The PDK used here is ASAP7 with modified .lib files: the timing, capacitance and power values were changed, while the .lef, .gds and wire RC files are unchanged. All results below are for the modified .lib, and differ from what the original PDK gives.

## src/rtl/psram_pkg.sv

```systemverilog
// Shared types and constants for the PSRAM read-line cache.
// Holds the FSM state enum, bus address padding width and the cache line record.
package psram_pkg;

    typedef enum logic [1:0] {
        IDLE  = 2'd0,
        HIT   = 2'd1,
        MISS  = 2'd2,
        WRITE = 2'd3
    } psram_rd_cache_state_e;

    localparam int PSRAM_BUS_PAD_W = 6;

    // Widest tag a 32-bit byte address can carry; narrower tags are zero-extended.
    localparam int PSRAM_RC_TAG_W = 29;

    typedef struct packed {
        logic                      valid;
        logic [PSRAM_RC_TAG_W-1:0] tag;
        logic [63:0]               data;
    } psram_rc_line_t;

    function automatic logic [63:0] psram_byte_merge(input logic [63:0] old_data,
                                                     input logic [63:0] new_data,
                                                     input logic [7:0]  mask);
        logic [63:0] merged;
        for (int b = 0; b < 8; b++) begin
            merged[b*8 +: 8] = mask[b] ? new_data[b*8 +: 8] : old_data[b*8 +: 8];
        end
        return merged;
    endfunction

endpackage

```

## src/rtl/psram_rc_tag_arr.sv

```systemverilog
// Valid/tag/data storage for the read cache: one combinational read port,
// one write port and a flush-all that clears every valid bit.
module psram_rc_tag_arr
    import psram_pkg::*;
#(
    parameter int ENTRY_NUM = 8,
    parameter int IDX_W     = $clog2(ENTRY_NUM)
) (
    input  logic                 clk,
    input  logic                 rst,
    input  logic                 flush,
    input  logic [IDX_W-1:0]     rd_idx,
    output psram_rc_line_t       rd_line,
    input  logic                 wr_en,
    input  logic [IDX_W-1:0]     wr_idx,
    input  psram_rc_line_t       wr_line
);

    logic [ENTRY_NUM-1:0]      valid;
    logic [PSRAM_RC_TAG_W-1:0] tag_mem  [ENTRY_NUM];
    logic [63:0]               data_mem [ENTRY_NUM];

    // Flush takes priority so a write landing on the same edge cannot revive a line.
    always_ff @(posedge clk or posedge rst) begin
        if (rst) begin
            valid <= '0;
        end else if (flush) begin
            valid <= '0;
        end else if (wr_en) begin
            valid[wr_idx] <= wr_line.valid;
        end
    end

    always_ff @(posedge clk) begin
        if (wr_en) begin
            tag_mem[wr_idx]  <= wr_line.tag;
            data_mem[wr_idx] <= wr_line.data;
        end
    end

    always_comb begin
        rd_line.valid = valid[rd_idx];
        rd_line.tag   = tag_mem[rd_idx];
        rd_line.data  = data_mem[rd_idx];
    end

endmodule

```

## src/rtl/psram_rd_cache.sv

```systemverilog
// Direct-mapped 64-bit read line buffer in front of psram_core; writes go through.
// Define PSRAM_RD_CACHE_STAT_EN to add saturating hit/miss counters.
module psram_rd_cache
    import psram_pkg::*;
#(
    parameter int ENTRY_NUM  = 8,
    parameter int ADDR_WIDTH = 23
) (
    input  logic                  clk_i,
    input  logic                  rst_i,
    input  logic                  en_i,
    input  logic                  flush_i,
    input  logic                  usr_xfer_start_i,
    input  logic                  usr_wen_i,
    input  logic [ADDR_WIDTH-1:0] usr_addr_i,
    input  logic [7:0]            usr_bm_i,
    input  logic [63:0]           usr_dat_i,
    output logic [63:0]           usr_dat_o,
    output logic                  usr_done_o,
    output logic                  xfer_valid_o,
    output logic                  xfer_rdwr_o,
    output logic [31:0]           bus_addr_o,
    output logic [63:0]           bus_wr_data_o,
    output logic [7:0]            bus_wr_mask_o,
    input  logic [63:0]           bus_rd_data_i,
    input  logic                  xfer_done_i,
    output psram_rd_cache_state_e dbg_state_o
`ifdef PSRAM_RD_CACHE_STAT_EN
    ,
    output logic [31:0]           hit_cnt_o,
    output logic [31:0]           miss_cnt_o
`endif
);

    localparam int IDX_W = $clog2(ENTRY_NUM);

    psram_rd_cache_state_e     state, state_nxt;
    logic [ADDR_WIDTH-1:0]     req_addr;
    logic                      hit_done_q;
    logic [63:0]               hit_dat_q;
    logic [IDX_W-1:0]          rd_idx;
    logic [PSRAM_RC_TAG_W-1:0] lookup_tag;
    psram_rc_line_t            rd_line;
    logic                      tag_match;
    logic                      arr_wr_en;
    psram_rc_line_t            arr_wr_line;

    psram_rc_tag_arr #(.ENTRY_NUM(ENTRY_NUM), .IDX_W(IDX_W)) u_tag_arr (
        .clk     (clk_i),
        .rst     (rst_i),
        .flush   (flush_i),
        .rd_idx  (rd_idx),
        .rd_line (rd_line),
        .wr_en   (arr_wr_en),
        .wr_idx  (rd_idx),
        .wr_line (arr_wr_line)
    );

    // In IDLE the array is probed with the incoming address; afterwards with the latched one.
    always_comb begin
        if (state == IDLE) begin
            rd_idx     = usr_addr_i[IDX_W-1:0];
            lookup_tag = PSRAM_RC_TAG_W'(usr_addr_i[ADDR_WIDTH-1:IDX_W]);
        end else begin
            rd_idx     = req_addr[IDX_W-1:0];
            lookup_tag = PSRAM_RC_TAG_W'(req_addr[ADDR_WIDTH-1:IDX_W]);
        end
        tag_match = rd_line.valid && (rd_line.tag == lookup_tag);

        arr_wr_en = xfer_done_i && !flush_i &&
                    (((state == MISS) && en_i) || ((state == WRITE) && tag_match));
        arr_wr_line.valid = 1'b1;
        arr_wr_line.tag   = lookup_tag;
        arr_wr_line.data  = (state == MISS) ? bus_rd_data_i
                          : psram_byte_merge(rd_line.data, bus_wr_data_o, bus_wr_mask_o);
    end

    always_ff @(posedge clk_i or posedge rst_i) begin
        if (rst_i) begin
            state <= IDLE;
        end else begin
            state <= state_nxt;
        end
    end

    always_comb begin
        state_nxt = state;
        case (state)
            IDLE: begin
                if (usr_xfer_start_i) begin
                    if (usr_wen_i) begin
                        state_nxt = WRITE;
                    end else if (en_i && tag_match && !flush_i) begin
                        state_nxt = HIT;
                    end else begin
                        state_nxt = MISS;
                    end
                end
            end
            HIT:          state_nxt = IDLE;
            MISS, WRITE:  if (xfer_done_i) state_nxt = IDLE;
            default:      state_nxt = IDLE;
        endcase
    end

    always_comb begin
        dbg_state_o  = state;
        xfer_valid_o = (state == MISS) || (state == WRITE);
        xfer_rdwr_o  = (state == MISS);
        usr_done_o   = hit_done_q || (xfer_valid_o && xfer_done_i);
        if (hit_done_q) begin
            usr_dat_o = hit_dat_q;
        end else if ((state == MISS) && xfer_done_i) begin
            usr_dat_o = bus_rd_data_i;
        end else begin
            usr_dat_o = '0;
        end
    end

    // Request latch and the registered hit response that gives the two-cycle hit latency.
    always_ff @(posedge clk_i or posedge rst_i) begin
        if (rst_i) begin
            req_addr      <= '0;
            bus_addr_o    <= '0;
            bus_wr_data_o <= '0;
            bus_wr_mask_o <= '0;
            hit_done_q    <= 1'b0;
            hit_dat_q     <= '0;
        end else begin
            hit_done_q <= (state == HIT);
            if (state == HIT) begin
                hit_dat_q <= rd_line.data;
            end
            if ((state == IDLE) && usr_xfer_start_i) begin
                req_addr      <= usr_addr_i;
                bus_addr_o    <= {{PSRAM_BUS_PAD_W{1'b0}}, usr_addr_i, 3'd0};
                bus_wr_data_o <= usr_dat_i;
                bus_wr_mask_o <= usr_bm_i;
            end
        end
    end

`ifdef PSRAM_RD_CACHE_STAT_EN
    always_ff @(posedge clk_i or posedge rst_i) begin
        if (rst_i) begin
            hit_cnt_o  <= '0;
            miss_cnt_o <= '0;
        end else if (flush_i) begin
            hit_cnt_o  <= '0;
            miss_cnt_o <= '0;
        end else if (state == IDLE) begin
            if ((state_nxt == HIT) && (hit_cnt_o != 32'hFFFF_FFFF)) begin
                hit_cnt_o <= hit_cnt_o + 32'd1;
            end
            if ((state_nxt == MISS) && en_i && (miss_cnt_o != 32'hFFFF_FFFF)) begin
                miss_cnt_o <= miss_cnt_o + 32'd1;
            end
        end
    end
`endif

endmodule

```

## config.mk

```make
export PLATFORM = asap7
export DESIGN_NAME = psram_rd_cache
export DESIGN_NICKNAME = d
export VERILOG_FILES = /design/src/rtl/psram_pkg.sv /design/src/rtl/psram_rc_tag_arr.sv /design/src/rtl/psram_rd_cache.sv
export SDC_FILE = /design/constraint.sdc
export NUM_CORES = 1
export LEC_CHECK = 0
export BC_NLDM_LIB_FILES = /design/modified/asap7sc7p5t_AO_RVT_FF_nldm_211120.lib /design/modified/asap7sc7p5t_INVBUF_RVT_FF_nldm_220122.lib /design/modified/asap7sc7p5t_OA_RVT_FF_nldm_211120.lib /design/modified/asap7sc7p5t_SIMPLE_RVT_FF_nldm_211120.lib /design/modified/asap7sc7p5t_SEQ_RVT_FF_nldm_220123.lib
export BUFFER_PORTS_ARGS = -buffer_cell BUFx4_ASAP7_75t_R
export CAP_MARGIN = 20
export CELL_PAD_IN_SITES_DETAIL_PLACEMENT = 0
export CELL_PAD_IN_SITES_GLOBAL_PLACEMENT = 1
export CORE_UTILIZATION = 40
export CORNER = BC
export CTS_BUF_LIST = BUFx16f_ASAP7_75t_R
export CTS_CLUSTER_DIAMETER = 5
export CTS_CLUSTER_SIZE = 10
export DETAILED_ROUTE_END_ITERATION = 7
export PLACE_DENSITY = 0.81
export SLEW_MARGIN = 20
export SYNTH_ARGS = -nofsm -noshare
export SYNTH_HDL_FRONTEND = slang
export SYNTH_HIERARCHICAL = 1
export SYNTH_MINIMUM_KEEP_SIZE = 0
export SYNTH_SLANG_ARGS = --single-unit
```

## constraint.sdc

```tcl
# times in ps, capacitances in fF
create_clock -name clk_i -period 425 [get_ports clk_i]
set_input_delay 85 -clock clk_i [delete_from_list [all_inputs] [get_ports clk_i]]
set_output_delay 85 -clock clk_i [all_outputs]
set_load 1 [all_outputs]
```

## asap7_excerpts/config.mk

```make
# Some lines of asap7/config.mk
# A value set with ?= is a default, which the design's own settings replace.
export DONT_USE_CELLS          = *x1p*_ASAP7* *xp*_ASAP7*
export DONT_USE_CELLS          += SDF* ICG*
export IO_PLACER_H             ?= M4
export IO_PLACER_V             ?= M5
export PLACE_DENSITY ?= 0.60
export MIN_ROUTING_LAYER       ?= M2
export MIN_CLK_ROUTING_LAYER   ?= M4
export MAX_ROUTING_LAYER       ?= M7
```

## asap7_excerpts/tech.lef

```lef
# Some lines of asap7/lef/asap7_tech_1x_201209.lef
LAYER M2
  TYPE ROUTING ;
  DIRECTION HORIZONTAL ;
  WIDTH 0.018 ;
  PITCH 0.045 0.036 ;
END M2
LAYER M3
  TYPE ROUTING ;
  DIRECTION VERTICAL ;
  PITCH 0.036 ;
  WIDTH 0.018 ;
END M3
LAYER M4
  TYPE ROUTING ;
  DIRECTION HORIZONTAL ;
  PITCH 0.048 ;
  WIDTH 0.024 ;
END M4
LAYER M5
  TYPE ROUTING ;
  DIRECTION VERTICAL ;
  PITCH 0.048 ;
  WIDTH 0.024 ;
END M5
LAYER M6
  TYPE ROUTING ;
  DIRECTION HORIZONTAL ;
  PITCH 0.064 ;
  WIDTH 0.032 ;
END M6
LAYER M7
  TYPE ROUTING ;
  DIRECTION VERTICAL ;
  PITCH 0.064 ;
  WIDTH 0.032 ;
  TYPE ROUTING ;
  DIRECTION VERTICAL ;
END M7
# Some lines of asap7/lef/asap7sc7p5t_28_R_1x_220121a.lef
SITE asap7sc7p5t
  CLASS CORE ;
  SIZE 0.054 BY 0.270 ;
END asap7sc7p5t
```

## asap7_excerpts/setRC.tcl

```tcl
# Some lines of asap7/setRC.tcl
# Resistance in kohm and capacitance in fF, per um of wire. Final timing uses extracted values instead.
set_layer_rc -layer M2 -resistance 4.62311E-02 -capacitance 1.84542E-01
set_layer_rc -layer M3 -resistance 3.63251E-02 -capacitance 1.53955E-01
set_layer_rc -layer M4 -resistance 2.03083E-02 -capacitance 1.89434E-01
set_layer_rc -layer M5 -resistance 1.93005E-02 -capacitance 1.71593E-01
set_layer_rc -layer M6 -resistance 1.18619E-02 -capacitance 1.76146E-01
set_layer_rc -layer M7 -resistance 1.25311E-02 -capacitance 1.47030E-01
set_wire_rc -signal -resistance 3.23151E-02 -capacitance 1.73323E-01
set_wire_rc -clock -resistance 5.13971E-02 -capacitance 1.44549E-01
```

## asap7_excerpts/modified/cells.lib

```liberty
/* modified .lib (not the original values) */
/* An excerpt, not the whole library; the values are the modified ones that the flow read. It holds,
   for a selection of cell families, the type with the most total area after synthesis. Some cells
   of the worst setup path after layout are included. Delay tables are given for some arcs of that
   path, cut to the rows and columns near its slews and loads. Where several tables fit an arc's
   edges, the slowest sets its delay; tables that set no delay on this path are left out. The other
   tables are samples, cut to their first index points. Units and nominal conditions, the same in
   each file, are given once. Other cells, attributes and tables are omitted. */
/* /design/modified/asap7sc7p5t_AO_RVT_FF_nldm_211120.lib (modified) */
library (asap7sc7p5t_AO_RVT_FF_nldm_211120) {
  delay_model : table_lookup;
  capacitive_load_unit (1,ff);
  leakage_power_unit : "1pW";
  time_unit : "1ps";
  voltage_unit : "1V";
  input_threshold_pct_fall : 50;
  input_threshold_pct_rise : 50;
  nom_voltage : 0.77;
  output_threshold_pct_fall : 50;
  output_threshold_pct_rise : 50;
  slew_lower_threshold_pct_fall : 10;
  slew_lower_threshold_pct_rise : 10;
  slew_upper_threshold_pct_fall : 90;
  slew_upper_threshold_pct_rise : 90;
  lu_table_template (delay_template_7x7_x1) {
    variable_1 : input_net_transition;
    variable_2 : total_output_net_capacitance;
  }
  power_lut_template (power_template_7x7_x1) {
    variable_1 : input_transition_time;
    variable_2 : total_output_net_capacitance;
  }
  cell (AO21x1_ASAP7_75t_R) {
    area : 0.08748;
    leakage_power () {
      value : 166.491;
    }
    pin (Y) {
      direction : output;
      function : "(A1 * A2) + (B)";
      max_capacitance : 46.08;
      timing () {
        related_pin : "B";
        timing_sense : positive_unate;
        timing_type : combinational;
        when : "(!A1 * A2)";
        cell_fall (delay_template_7x7_x1) {
          index_1 ("5, 10");
          index_2 ("0.72, 1.44, 2.88, 5.76, 11.52");
          values ( \
            "11.9887, 13.7351, 16.769, 22.3035, 33.0229", \
            "12.8806, 14.6283, 17.6533, 23.1962, 33.9211" \
          );
        }
      }
      internal_power () {
        related_pin : "B";
        when : "(!A1 * !A2)";
        rise_power (power_template_7x7_x1) {
          index_1 ("5, 10, 20");
          index_2 ("0.72, 1.44");
          values ( \
            "0.105879, 0.11086", \
            "0.100795, 0.104893", \
            "0.097818, 0.101533" \
          );
        }
      }
    }
    pin (A1) {
      direction : input;
      capacitance : 0.582808;
    }
    pin (A2) {
      direction : input;
      capacitance : 0.596123;
    }
    pin (B) {
      direction : input;
      capacitance : 0.596395;
    }
  }
}
/* /design/modified/asap7sc7p5t_INVBUF_RVT_FF_nldm_220122.lib (modified) */
library (asap7sc7p5t_INVBUF_RVT_FF_nldm_211120) {
  lu_table_template (delay_template_7x7_x1) {
    variable_1 : input_net_transition;
    variable_2 : total_output_net_capacitance;
  }
  cell (BUFx2_ASAP7_75t_R) {
    area : 0.0729;
    leakage_power () {
      value : 130.468;
    }
    pin (Y) {
      direction : output;
      function : "A";
      max_capacitance : 92.16;
    }
    pin (A) {
      direction : input;
      capacitance : 0.455863;
    }
  }
  cell (BUFx6f_ASAP7_75t_R) {
    area : 0.1458;
    pin (Y) {
      direction : output;
      function : "A";
      max_capacitance : 184.32;
      timing () {
        related_pin : "A";
        timing_sense : positive_unate;
        timing_type : combinational;
        cell_fall (delay_template_7x7_x1) {
          index_1 ("5, 10, 20, 40");
          index_2 ("5.76, 11.52, 23.04, 46.08, 92.16, 184.32");
          values ( \
            "9.3051, 11.2236, 14.6269, 21.0983, 33.8583, 59.3151", \
            "10.4889, 12.4215, 15.818, 22.2887, 35.0489, 60.5032", \
            "12.6593, 14.5565, 17.9511, 24.439, 37.2006, 62.6604", \
            "15.813, 17.7982, 21.266, 27.7766, 40.5362, 65.9518" \
          );
        }
      }
    }
    pin (A) {
      direction : input;
      capacitance : 1.0532;
    }
  }
  cell (INVx1_ASAP7_75t_R) {
    area : 0.04374;
    leakage_power () {
      value : 88.7161;
    }
    pin (Y) {
      direction : output;
      function : "!A";
      max_capacitance : 46.08;
      timing () {
        related_pin : "A";
        timing_sense : negative_unate;
        timing_type : combinational;
        cell_rise (delay_template_7x7_x1) {
          index_1 ("5, 10, 20");
          index_2 ("0.72, 1.44, 2.88");
          values ( \
            "3.65512, 5.04493, 7.76641", \
            "4.69528, 6.22841, 8.93762", \
            "6.1673, 8.20377, 11.4128" \
          );
        }
      }
    }
    pin (A) {
      direction : input;
      capacitance : 0.540136;
    }
  }
}
/* /design/modified/asap7sc7p5t_OA_RVT_FF_nldm_211120.lib (modified) */
library (asap7sc7p5t_OA_RVT_FF_nldm_211120) {
  lu_table_template (delay_template_7x7_x1) {
    variable_1 : input_net_transition;
    variable_2 : total_output_net_capacitance;
  }
  cell (OA211x2_ASAP7_75t_R) {
    area : 0.11664;
    leakage_power () {
      value : 218.641;
    }
    pin (Y) {
      direction : output;
      function : "(A1 * B * C) + (A2 * B * C)";
      max_capacitance : 92.16;
      timing () {
        related_pin : "A2";
        timing_sense : positive_unate;
        timing_type : combinational;
        cell_fall (delay_template_7x7_x1) {
          index_1 ("160, 320");
          index_2 ("1.44, 2.88");
          values ( \
            "47.5598, 50.4433", \
            "63.7272, 66.9182" \
          );
        }
      }
    }
    pin (A1) {
      direction : input;
      capacitance : 0.562813;
    }
    pin (A2) {
      direction : input;
      capacitance : 0.593236;
    }
    pin (B) {
      direction : input;
      capacitance : 0.454498;
    }
    pin (C) {
      direction : input;
      capacitance : 0.465151;
    }
  }
}
/* /design/modified/asap7sc7p5t_SIMPLE_RVT_FF_nldm_211120.lib (modified) */
library (asap7sc7p5t_SIMPLE_RVT_FF_nldm_250407) {
  lu_table_template (delay_template_7x7) {
    variable_1 : input_net_transition;
    variable_2 : total_output_net_capacitance;
  }
  power_lut_template (power_template_7x7) {
    variable_1 : input_transition_time;
    variable_2 : total_output_net_capacitance;
  }
  cell (AND2x2_ASAP7_75t_R) {
    area : 0.08748;
    cell_leakage_power : 173.64;
    leakage_power () {
      value : 173.64;
    }
    pin (Y) {
      direction : output;
      function : "(A * B)";
      max_capacitance : 92.16;
    }
    pin (A) {
      direction : input;
      capacitance : 0.52594;
    }
    pin (B) {
      direction : input;
      capacitance : 0.53662;
    }
  }
  cell (AND2x4_ASAP7_75t_R) {
    area : 0.1458;
    pin (Y) {
      direction : output;
      function : "(A * B)";
      max_capacitance : 184.32;
      timing () {
        related_pin : "B";
        timing_sense : positive_unate;
        timing_type : combinational;
        cell_fall (delay_template_7x7) {
          index_1 ("5, 10, 20");
          index_2 ("5.76, 11.52, 23.04");
          values ( \
            "11.8793, 14.7657, 20.058", \
            "13.13, 16.0212, 21.3226", \
            "15.5057, 18.41, 23.7162" \
          );
        }
      }
    }
    pin (A) {
      direction : input;
      capacitance : 1.04931;
    }
    pin (B) {
      direction : input;
      capacitance : 1.01119;
    }
  }
  cell (NAND2x1_ASAP7_75t_R) {
    area : 0.08748;
    cell_leakage_power : 118.297;
    leakage_power () {
      value : 118.297;
    }
    pin (Y) {
      direction : output;
      function : "(!A) + (!B)";
      max_capacitance : 46.08;
      timing () {
        related_pin : "A";
        timing_sense : negative_unate;
        timing_type : combinational;
        cell_rise (delay_template_7x7) {
          index_1 ("5, 10");
          index_2 ("0.72, 1.44, 2.88");
          values ( \
            "5.58356, 7.02518, 9.8275", \
            "6.76367, 8.2139, 11.0353" \
          );
        }
      }
      internal_power () {
        related_pin : "B";
        rise_power (power_template_7x7) {
          index_1 ("5, 10, 20");
          index_2 ("0.72, 1.44, 2.88");
          values ( \
            "0.196834, 0.215203, 0.232011", \
            "0.179524, 0.195461, 0.213999", \
            "0.173405, 0.182939, 0.19573" \
          );
        }
      }
    }
    pin (A) {
      direction : input;
      capacitance : 1.04661;
    }
    pin (B) {
      direction : input;
      capacitance : 1.04813;
    }
  }
  cell (NOR2x1_ASAP7_75t_R) {
    area : 0.08748;
    cell_leakage_power : 105.966;
    leakage_power () {
      value : 105.966;
    }
    pin (Y) {
      direction : output;
      function : "(!A * !B)";
      max_capacitance : 46.08;
      timing () {
        related_pin : "A";
        timing_sense : negative_unate;
        timing_type : combinational;
        cell_rise (delay_template_7x7) {
          index_1 ("5, 10, 20");
          index_2 ("0.72, 1.44, 2.88");
          values ( \
            "7.68816, 9.82867, 14.0152", \
            "9.06912, 11.278, 15.4855", \
            "10.8482, 13.4818, 18.157" \
          );
        }
      }
    }
    pin (A) {
      direction : input;
      capacitance : 0.827974;
    }
    pin (B) {
      direction : input;
      capacitance : 0.839184;
    }
  }
  cell (OR4x1_ASAP7_75t_R) {
    area : 0.10206;
    cell_leakage_power : 151.604;
    leakage_power () {
      value : 151.604;
    }
    pin (Y) {
      direction : output;
      function : "(A) + (B) + (C) + (D)";
      max_capacitance : 46.08;
      timing () {
        related_pin : "D";
        timing_sense : positive_unate;
        timing_type : combinational;
        cell_fall (delay_template_7x7) {
          index_1 ("5, 10, 20");
          index_2 ("1.44, 2.88");
          values ( \
            "30.9071, 36.0377", \
            "31.7713, 36.8965", \
            "33.4217, 38.5467" \
          );
        }
      }
    }
    pin (A) {
      direction : input;
      capacitance : 0.47299;
    }
    pin (B) {
      direction : input;
      capacitance : 0.441824;
    }
    pin (C) {
      direction : input;
      capacitance : 0.44088;
    }
    pin (D) {
      direction : input;
      capacitance : 0.453919;
    }
  }
  cell (TIEHIx1_ASAP7_75t_R) {
    area : 0.04374;
    cell_leakage_power : 1.24538;
    leakage_power () {
      value : 1.24538;
    }
    pin (H) {
      direction : output;
      function : "1";
    }
  }
  cell (XNOR2x2_ASAP7_75t_R) {
    area : 0.16038;
    cell_leakage_power : 284.032;
    leakage_power () {
      value : 284.032;
    }
    pin (Y) {
      direction : output;
      function : "(A * B) + (!A * !B)";
      max_capacitance : 92.16;
      timing () {
        related_pin : "A";
        timing_sense : non_unate;
        timing_type : combinational;
        cell_rise (delay_template_7x7) {
          index_1 ("5, 10");
          index_2 ("1.44, 2.88, 5.76");
          values ( \
            "12.2338, 13.5716, 15.9734", \
            "12.9155, 14.2565, 16.6558" \
          );
        }
      }
    }
    pin (A) {
      direction : input;
      capacitance : 0.887437;
    }
    pin (B) {
      direction : input;
      capacitance : 0.831759;
    }
  }
}
/* /design/modified/asap7sc7p5t_SEQ_RVT_FF_nldm_220123.lib (modified) */
library (asap7sc7p5t_SEQ_RVT_FF_nldm_220123) {
  lu_table_template (delay_template_7x7) {
    variable_1 : input_net_transition;
    variable_2 : total_output_net_capacitance;
  }
  power_lut_template (passive_power_template_7x1) {
    variable_1 : input_transition_time;
  }
  cell (DFFASRHQNx1_ASAP7_75t_R) {
    area : 0.37908;
    pin (QN) {
      direction : output;
      function : "IQN";
      max_capacitance : 46.08;
      timing () {
        related_pin : "CLK";
        timing_sense : non_unate;
        timing_type : rising_edge;
        cell_fall (delay_template_7x7) {
          index_1 ("5, 10, 20");
          index_2 ("1.44, 2.88, 5.76");
          values ( \
            "32.757, 37.8728, 45.6758", \
            "34.0021, 39.1185, 46.9192", \
            "36.2669, 41.3903, 49.1913" \
          );
        }
      }
    }
    pin (CLK) {
      direction : input;
      capacitance : 0.372332;
    }
    pin (D) {
      direction : input;
      capacitance : 0.461337;
    }
    pin (RESETN) {
      direction : input;
      capacitance : 0.594153;
    }
    pin (SETN) {
      direction : input;
      capacitance : 0.8617;
    }
    ff (IQN,IQNN) {
      clear : "!SETN";
      clocked_on : "CLK";
      next_state : "!D";
      preset : "!RESETN";
    }
  }
  cell (DFFHQNx1_ASAP7_75t_R) {
    area : 0.2916;
    leakage_power () {
      value : 396.336;
    }
    pin (QN) {
      direction : output;
      function : "IQN";
      max_capacitance : 46.08;
    }
    pin (CLK) {
      direction : input;
      capacitance : 0.386287;
      internal_power () {
        when : "(!D * !QN)";
        fall_power (passive_power_template_7x1) {
          index_1 ("5, 10");
          values ( \
            "0.781034, 0.774729" \
          );
        }
      }
    }
    pin (D) {
      direction : input;
      capacitance : 0.459799;
    }
    ff (IQN,IQNN) {
      clocked_on : "CLK";
      next_state : "!D";
    }
  }
}
```

The following results are with the modified .lib, not the original.
# The excerpt's cells in the synthesized netlist
[synth_cell_usage]
columns = ["cell_type", "n", "total_area_um2"]
rows = [
  ["DFFHQNx1", 744, 216.950],
  ["AO21x1", 840, 73.483],
  ["DFFASRHQNx1", 170, 64.444],
  ["NAND2x1", 613, 53.625],
  ["OA211x2", 447, 52.138],
  ["NOR2x1", 537, 46.977],
  ["BUFx2", 436, 31.784],
  ["INVx1", 548, 23.970],
  ["AND2x2", 195, 17.059],
  ["OR4x1", 101, 10.308],
  ["XNOR2x2", 7, 1.123],
  ["BUFx6f", 6, 0.875],
  ["TIEHIx1", 2, 0.087],
  ["other types (24)", 431, 43.930],
  ["total", 5077, 636.752],
]

# Slew, load and delay along the final worst setup path
# Extracted parasitics: loads include the wires, and delays are computed at the effective capacitance, not at the whole load.
[layout_path_start]
path_kind = "flip-flop to flip-flop"
launch_clock_arrival_ps = 51.7
[layout_arcs]
columns = ["cell_type", "pins", "edges", "wire_delay_in_ps", "in_slew_ps", "load_cap_fF", "arc_delay_ps", "t_out_ps"]
rows = [
  ["DFFASRHQNx1", "CLK->QN", "rise->fall", 0.0, 5.1, 3.57, 39.5, 91.2],
  ["BUFx3", "A->Y", "fall->fall", 0.5, 25.4, 1.26, 12.5, 104.2],
  ["AND2x4", "B->Y", "fall->fall", 0.1, 4.3, 11.39, 13.2, 117.5],
  ["OA21x2", "A1->Y", "fall->fall", 2.0, 15.9, 6.29, 23.4, 142.9],
  ["BUFx3", "A->Y", "fall->fall", 0.6, 19.1, 3.62, 13.1, 156.6],
  ["BUFx6f", "A->Y", "fall->fall", 0.4, 7.1, 16.12, 10.7, 167.7],
  ["BUFx6f", "A->Y", "fall->fall", 4.4, 19.1, 25.41, 16.0, 188.1],
  ["BUFx6f", "A->Y", "fall->fall", 4.5, 23.9, 114.87, 17.3, 209.9],
  ["OA211x2", "A2->Y", "fall->fall", 114.9, 359.3, 0.69, 66.0, 390.8],
  ["OR4x1", "D->Y", "fall->fall", 0.1, 15.4, 1.81, 33.9, 424.7],
  ["OA211x2", "A1->Y", "fall->fall", 0.3, 17.4, 0.67, 21.1, 446.2],
  ["AO21x1", "B->Y", "fall->fall", 0.0, 9.3, 7.49, 25.2, 471.4],
  ["AND2x2", "A->Y", "fall->fall", 1.6, 35.3, 0.66, 17.2, 490.2],
  ["AO21x1", "B->Y", "fall->fall", 0.0, 4.8, 0.49, 11.4, 501.6],
]
[layout_capture]
arrival_time_ps = 501.7
required_ps = 466.3
path_slack_ps = -35.4

The following results are with the modified .lib, not the original.
==> reports/qor.yml <==
timing:
  skew_ps: 9.282
  timing.final.crit_share_pct: 108.3
  hold_violations: 0
  fin_setup_tns_ps: -1235
  worstMarginPinSlew_ps: 364.8
  finalMaxSlewViolations: 42
  worst_slack_ps: -35.38
  rsz0062_at_grt: "no"
  slew_headroom_pct: -13.99
  min_period_ps: 460.4
  fmax_mhz: 2172
  final-setup-viol-count: 80
routing:
  via_count: 45320
  dr_wl_m4_um: 1683
  dr.pass1.iters: 4
  drcViolationCount: 0
  wl_m3_um: 7196
  postRouteAntennaNets: 0
  first_iter_violations: 1110
  m2_length_um: 6646
  wl_um: 15890
  via_per_inst: 7.526
  wire_per_inst_um: 2.638
clock_network:
  clk_pin_slew_ps: 5
  clockBufferDepth: 3
  clock_sinks: 914
  clock_latency_ps: 53
  cts_inserted_buffers: 137
  ctsHoldBuffers: 0
  cts_root_buffer: "BUFx16f"
  tritoncts: "done"
  h-tree-depth: 4
power_and_ir_drop:
  combPwrFrac_pct: 34.5
  p_per_area_mw_per_mm2: 23500
  p_seq_share_pct: 41.6
  leakage_nw: 1017
  swShare_pct: 29.67
  p_clk_share_pct: 23.9
  irDropWorstVdd_mv: 6.494
  net-switching-power_w: 0.005167
  p_int_w: 0.01225
grt:
  grt_usage_pct: 10.58
  grt_pass1_vias: 40680
  grt_overflow: 0
  grt_max_degree: 119
  grt_pass1_wl_um: 23440
setup_path:
  cp_slowest_stage_delay_ps: 66
  crit_chain: "BUFx3, AND2x4, OA21x2, BUFx3, BUFx6f, BUFx6f, BUFx6f, OA211x2, OR4x1, OA211x2, AO21x1, AND2x2, AO21x1"
  start_kind: "flop"
  crit_path_start: "dbg_state_o[0]$_DFFE_PP0P_"
  ff2ff_setup_slack_ps: -35
  crit_type: "flop to flop"
  required_ps: 466
  critPathCaptureType: "flop"
  crit_arrival_ps: 502
  r2r-end: "u_tag_arr/data_mem[1][12]$_DFFE_PP_"
  crit_top_cell: "BUFx6f"
  reg2reg_from: "dbg_state_o[0]$_DFFE_PP0P_"
  cp_max_fo: 118
  r2r_cells: 13
  cpMaxStageDelayCell: "OA211x2"
logic_synthesis:
  yosys_warnings: 33
  ys_ff_latch: 914
  synth_ff_type: "DFFHQNx1"
  yosysUniqueCellTypes: 37
  yosysMostFrequentCell: "AO21x1"
  synth_commonest_cells: "AO21x1, DFFHQNx1, NAND2x1, INVx1, NOR2x1"
  yosysSeqAreaShare_pct: 44.19
  syn-cell-area_um2: 636.8
  yosys.area.top_type: "DFFHQNx1"
  syn_avg_cell_area_um2: 0.1254
  syn_inst: 5077
  synth_top_area_share_pct: 34.07
  synthTopCellsByArea: "DFFHQNx1, AO21x1, DFFASRHQNx1"
  synth-async-reset-ratio_pct: 18.60
placed_design:
  dpl.hpwl_um: 10920
  dpl_worst_slack_ps: -20.20
  io_buffer_count: 329
  placed_cells: 5779
  gp_congestion: 0.5789
finish:
  synthToLayoutAreaGrowth_pct: 16.40
  final_cells: 6022
  layout-drive-gt1-share_pct: 32.68
  antennaDiodeCount: 0
  final_util_pct: 46.86
  nNetsFinal: 5719
status:
  run_status: "complete, but fails checks"
  violations: "max-slew violations, negative setup slack"
floorplanning:
  dieArea_mm2: 0.001755
  core_area_mm2: 0.001582
  placementRows: 147
  die_w_um: 41.90
  start_util_pct: 40.26
  io_pins: 339
  die_h_um: 41.90
worst_hold_path:
  min_from: "u_tag_arr/data_mem[0][31]$_DFFE_PP_"
  min_path_type: "flop to flop"
  hold_end: "u_tag_arr/data_mem[0][31]$_DFFE_PP_"
  hold_path_depth: 2
run:
  maxCapViolations: 0
## cells in the final DEF (no fill, tap or decap), types with 7 or more instances in the layout
cell / count
AO21x1: 840
DFFHQNx1: 744
NAND2x1: 610
INVx1: 578
NOR2x1: 535
OA211x2: 447
BUFx4: 329
OA21x2: 308
AND2x2: 194
BUFx3: 185
TIEHIx1: 178
DFFASRHQNx1: 170
BUFx16f: 140
BUFx6f: 120
OR4x1: 100
INVx2: 26
OR2x2: 21
TIELOx1: 18
INVx3: 15
AND3x1: 12
INVx4: 9
XNOR2x2: 7
## cells by family (layout without fill, tap and decap cells)
| kind of cell | count (synthesis) | count (layout) | synth area share [%] |
|---|---|---|---|
| xor gates and xnor gates | 7 | 7 | 0.1763 |
| AOI/OAI and AO/OA | 1610 | 1610 | 25.02 |
| and+or+nand+nor | 1504 | 1504 | 20.98 |
| buffers and inverters | 1039 | 1423 | 9.612 |
| other | 3 | 196 | 0.02061 |
| DFF | 914 | 914 | 44.19 |
## flip-flops by register name, summed over array words and instances, names as in the netlist
name,flops
u_tag_arr/data_mem,512
bus_wr_mask_o,8
dbg_state_o,2
u_tag_arr/valid,8
hit_dat_q,64
u_tag_arr/tag_mem,232
req_addr,23
hit_done_q,1
bus_wr_data_o,64
## critical path, delay by kind of cell (launching register included)
| family | cells | cell delay (ps) |
|---|---|---|
| simple gates | 3 | 64 |
| flops | 1 | 40 |
| compound gates | 5 | 147 |
| buf+inv | 5 | 70 |
## metal layers
metal / track usage, % / up-vias / part of all wire (%)
M7: 0 / - / 0
M5: 1.938 / 0 / 2.3
M3: 19.97 / 2621 / 45
M1: - / 17380 / -
M6: 0 / 0 / 0
M2: 26.68 / 24960 / 42
M4: 3.314 / 367 / 11
## how the worst max path moves through the flow
stage | cells past startpoint | slack (ps) | endpoint
floorplan | 24 | 0.3 | u_tag_arr/data_mem[5][36]$_DFFE_PP_
global placement | 20 | -17 | u_tag_arr/data_mem[5][10]$_DFFE_PP_
detailed placement | 20 | -20 | u_tag_arr/data_mem[5][15]$_DFFE_PP_
CTS | 20 | 10 | u_tag_arr/data_mem[5][42]$_DFFE_PP_
global route | 20 | 0.7 | u_tag_arr/data_mem[5][56]$_DFFE_PP_
finish | 13 | -35 | u_tag_arr/data_mem[1][12]$_DFFE_PP_
## stage by stage
stage                     power (W)  hold WS (ps)  area, µm²
after floorplan             0.01226         32.59      647.2
after global routing        0.01790         34.24      741.2
after CTS                   0.01740         33.62      740.9
after detailed placement    0.01322         33.20      686.3
after global placement      0.01319         33.21      686.3
final                       0.01742         33.51      741.2
## power by group through the flow
stage,Sequential (W),Combinational [W],Clock [W]
floorplan,0.00712,0.00514,0
global placement,0.00728,0.00591,0
detailed placement,0.00728,0.00594,0
CTS,0.00724,0.00598,0.00418
global route,0.00731,0.00628,0.00431
finish,0.00724,0.00601,0.00416
## layout make-up
cell class | count | area [µm²]
Tap cell | 368 | 10.73
Clock inverter | 100 | 9.710
Fill cell | 7680 | 840.5
Clock buffer | 140 | 44.91
Multi-Input combinational cell | 3121 | 294.5
Timing Repair Buffer | 634 | 67.26
Tie cell | 196 | 8.573
Sequential cell | 914 | 281.4
Inverter | 549 | 24.07
## timing repair
action                     in CTS  in global routing
setup buffers                   0                  3
setup endpoints to repair       0                 72
gates resized for setup         0                  0
Note: power is estimated with default switching activity, not from simulation.
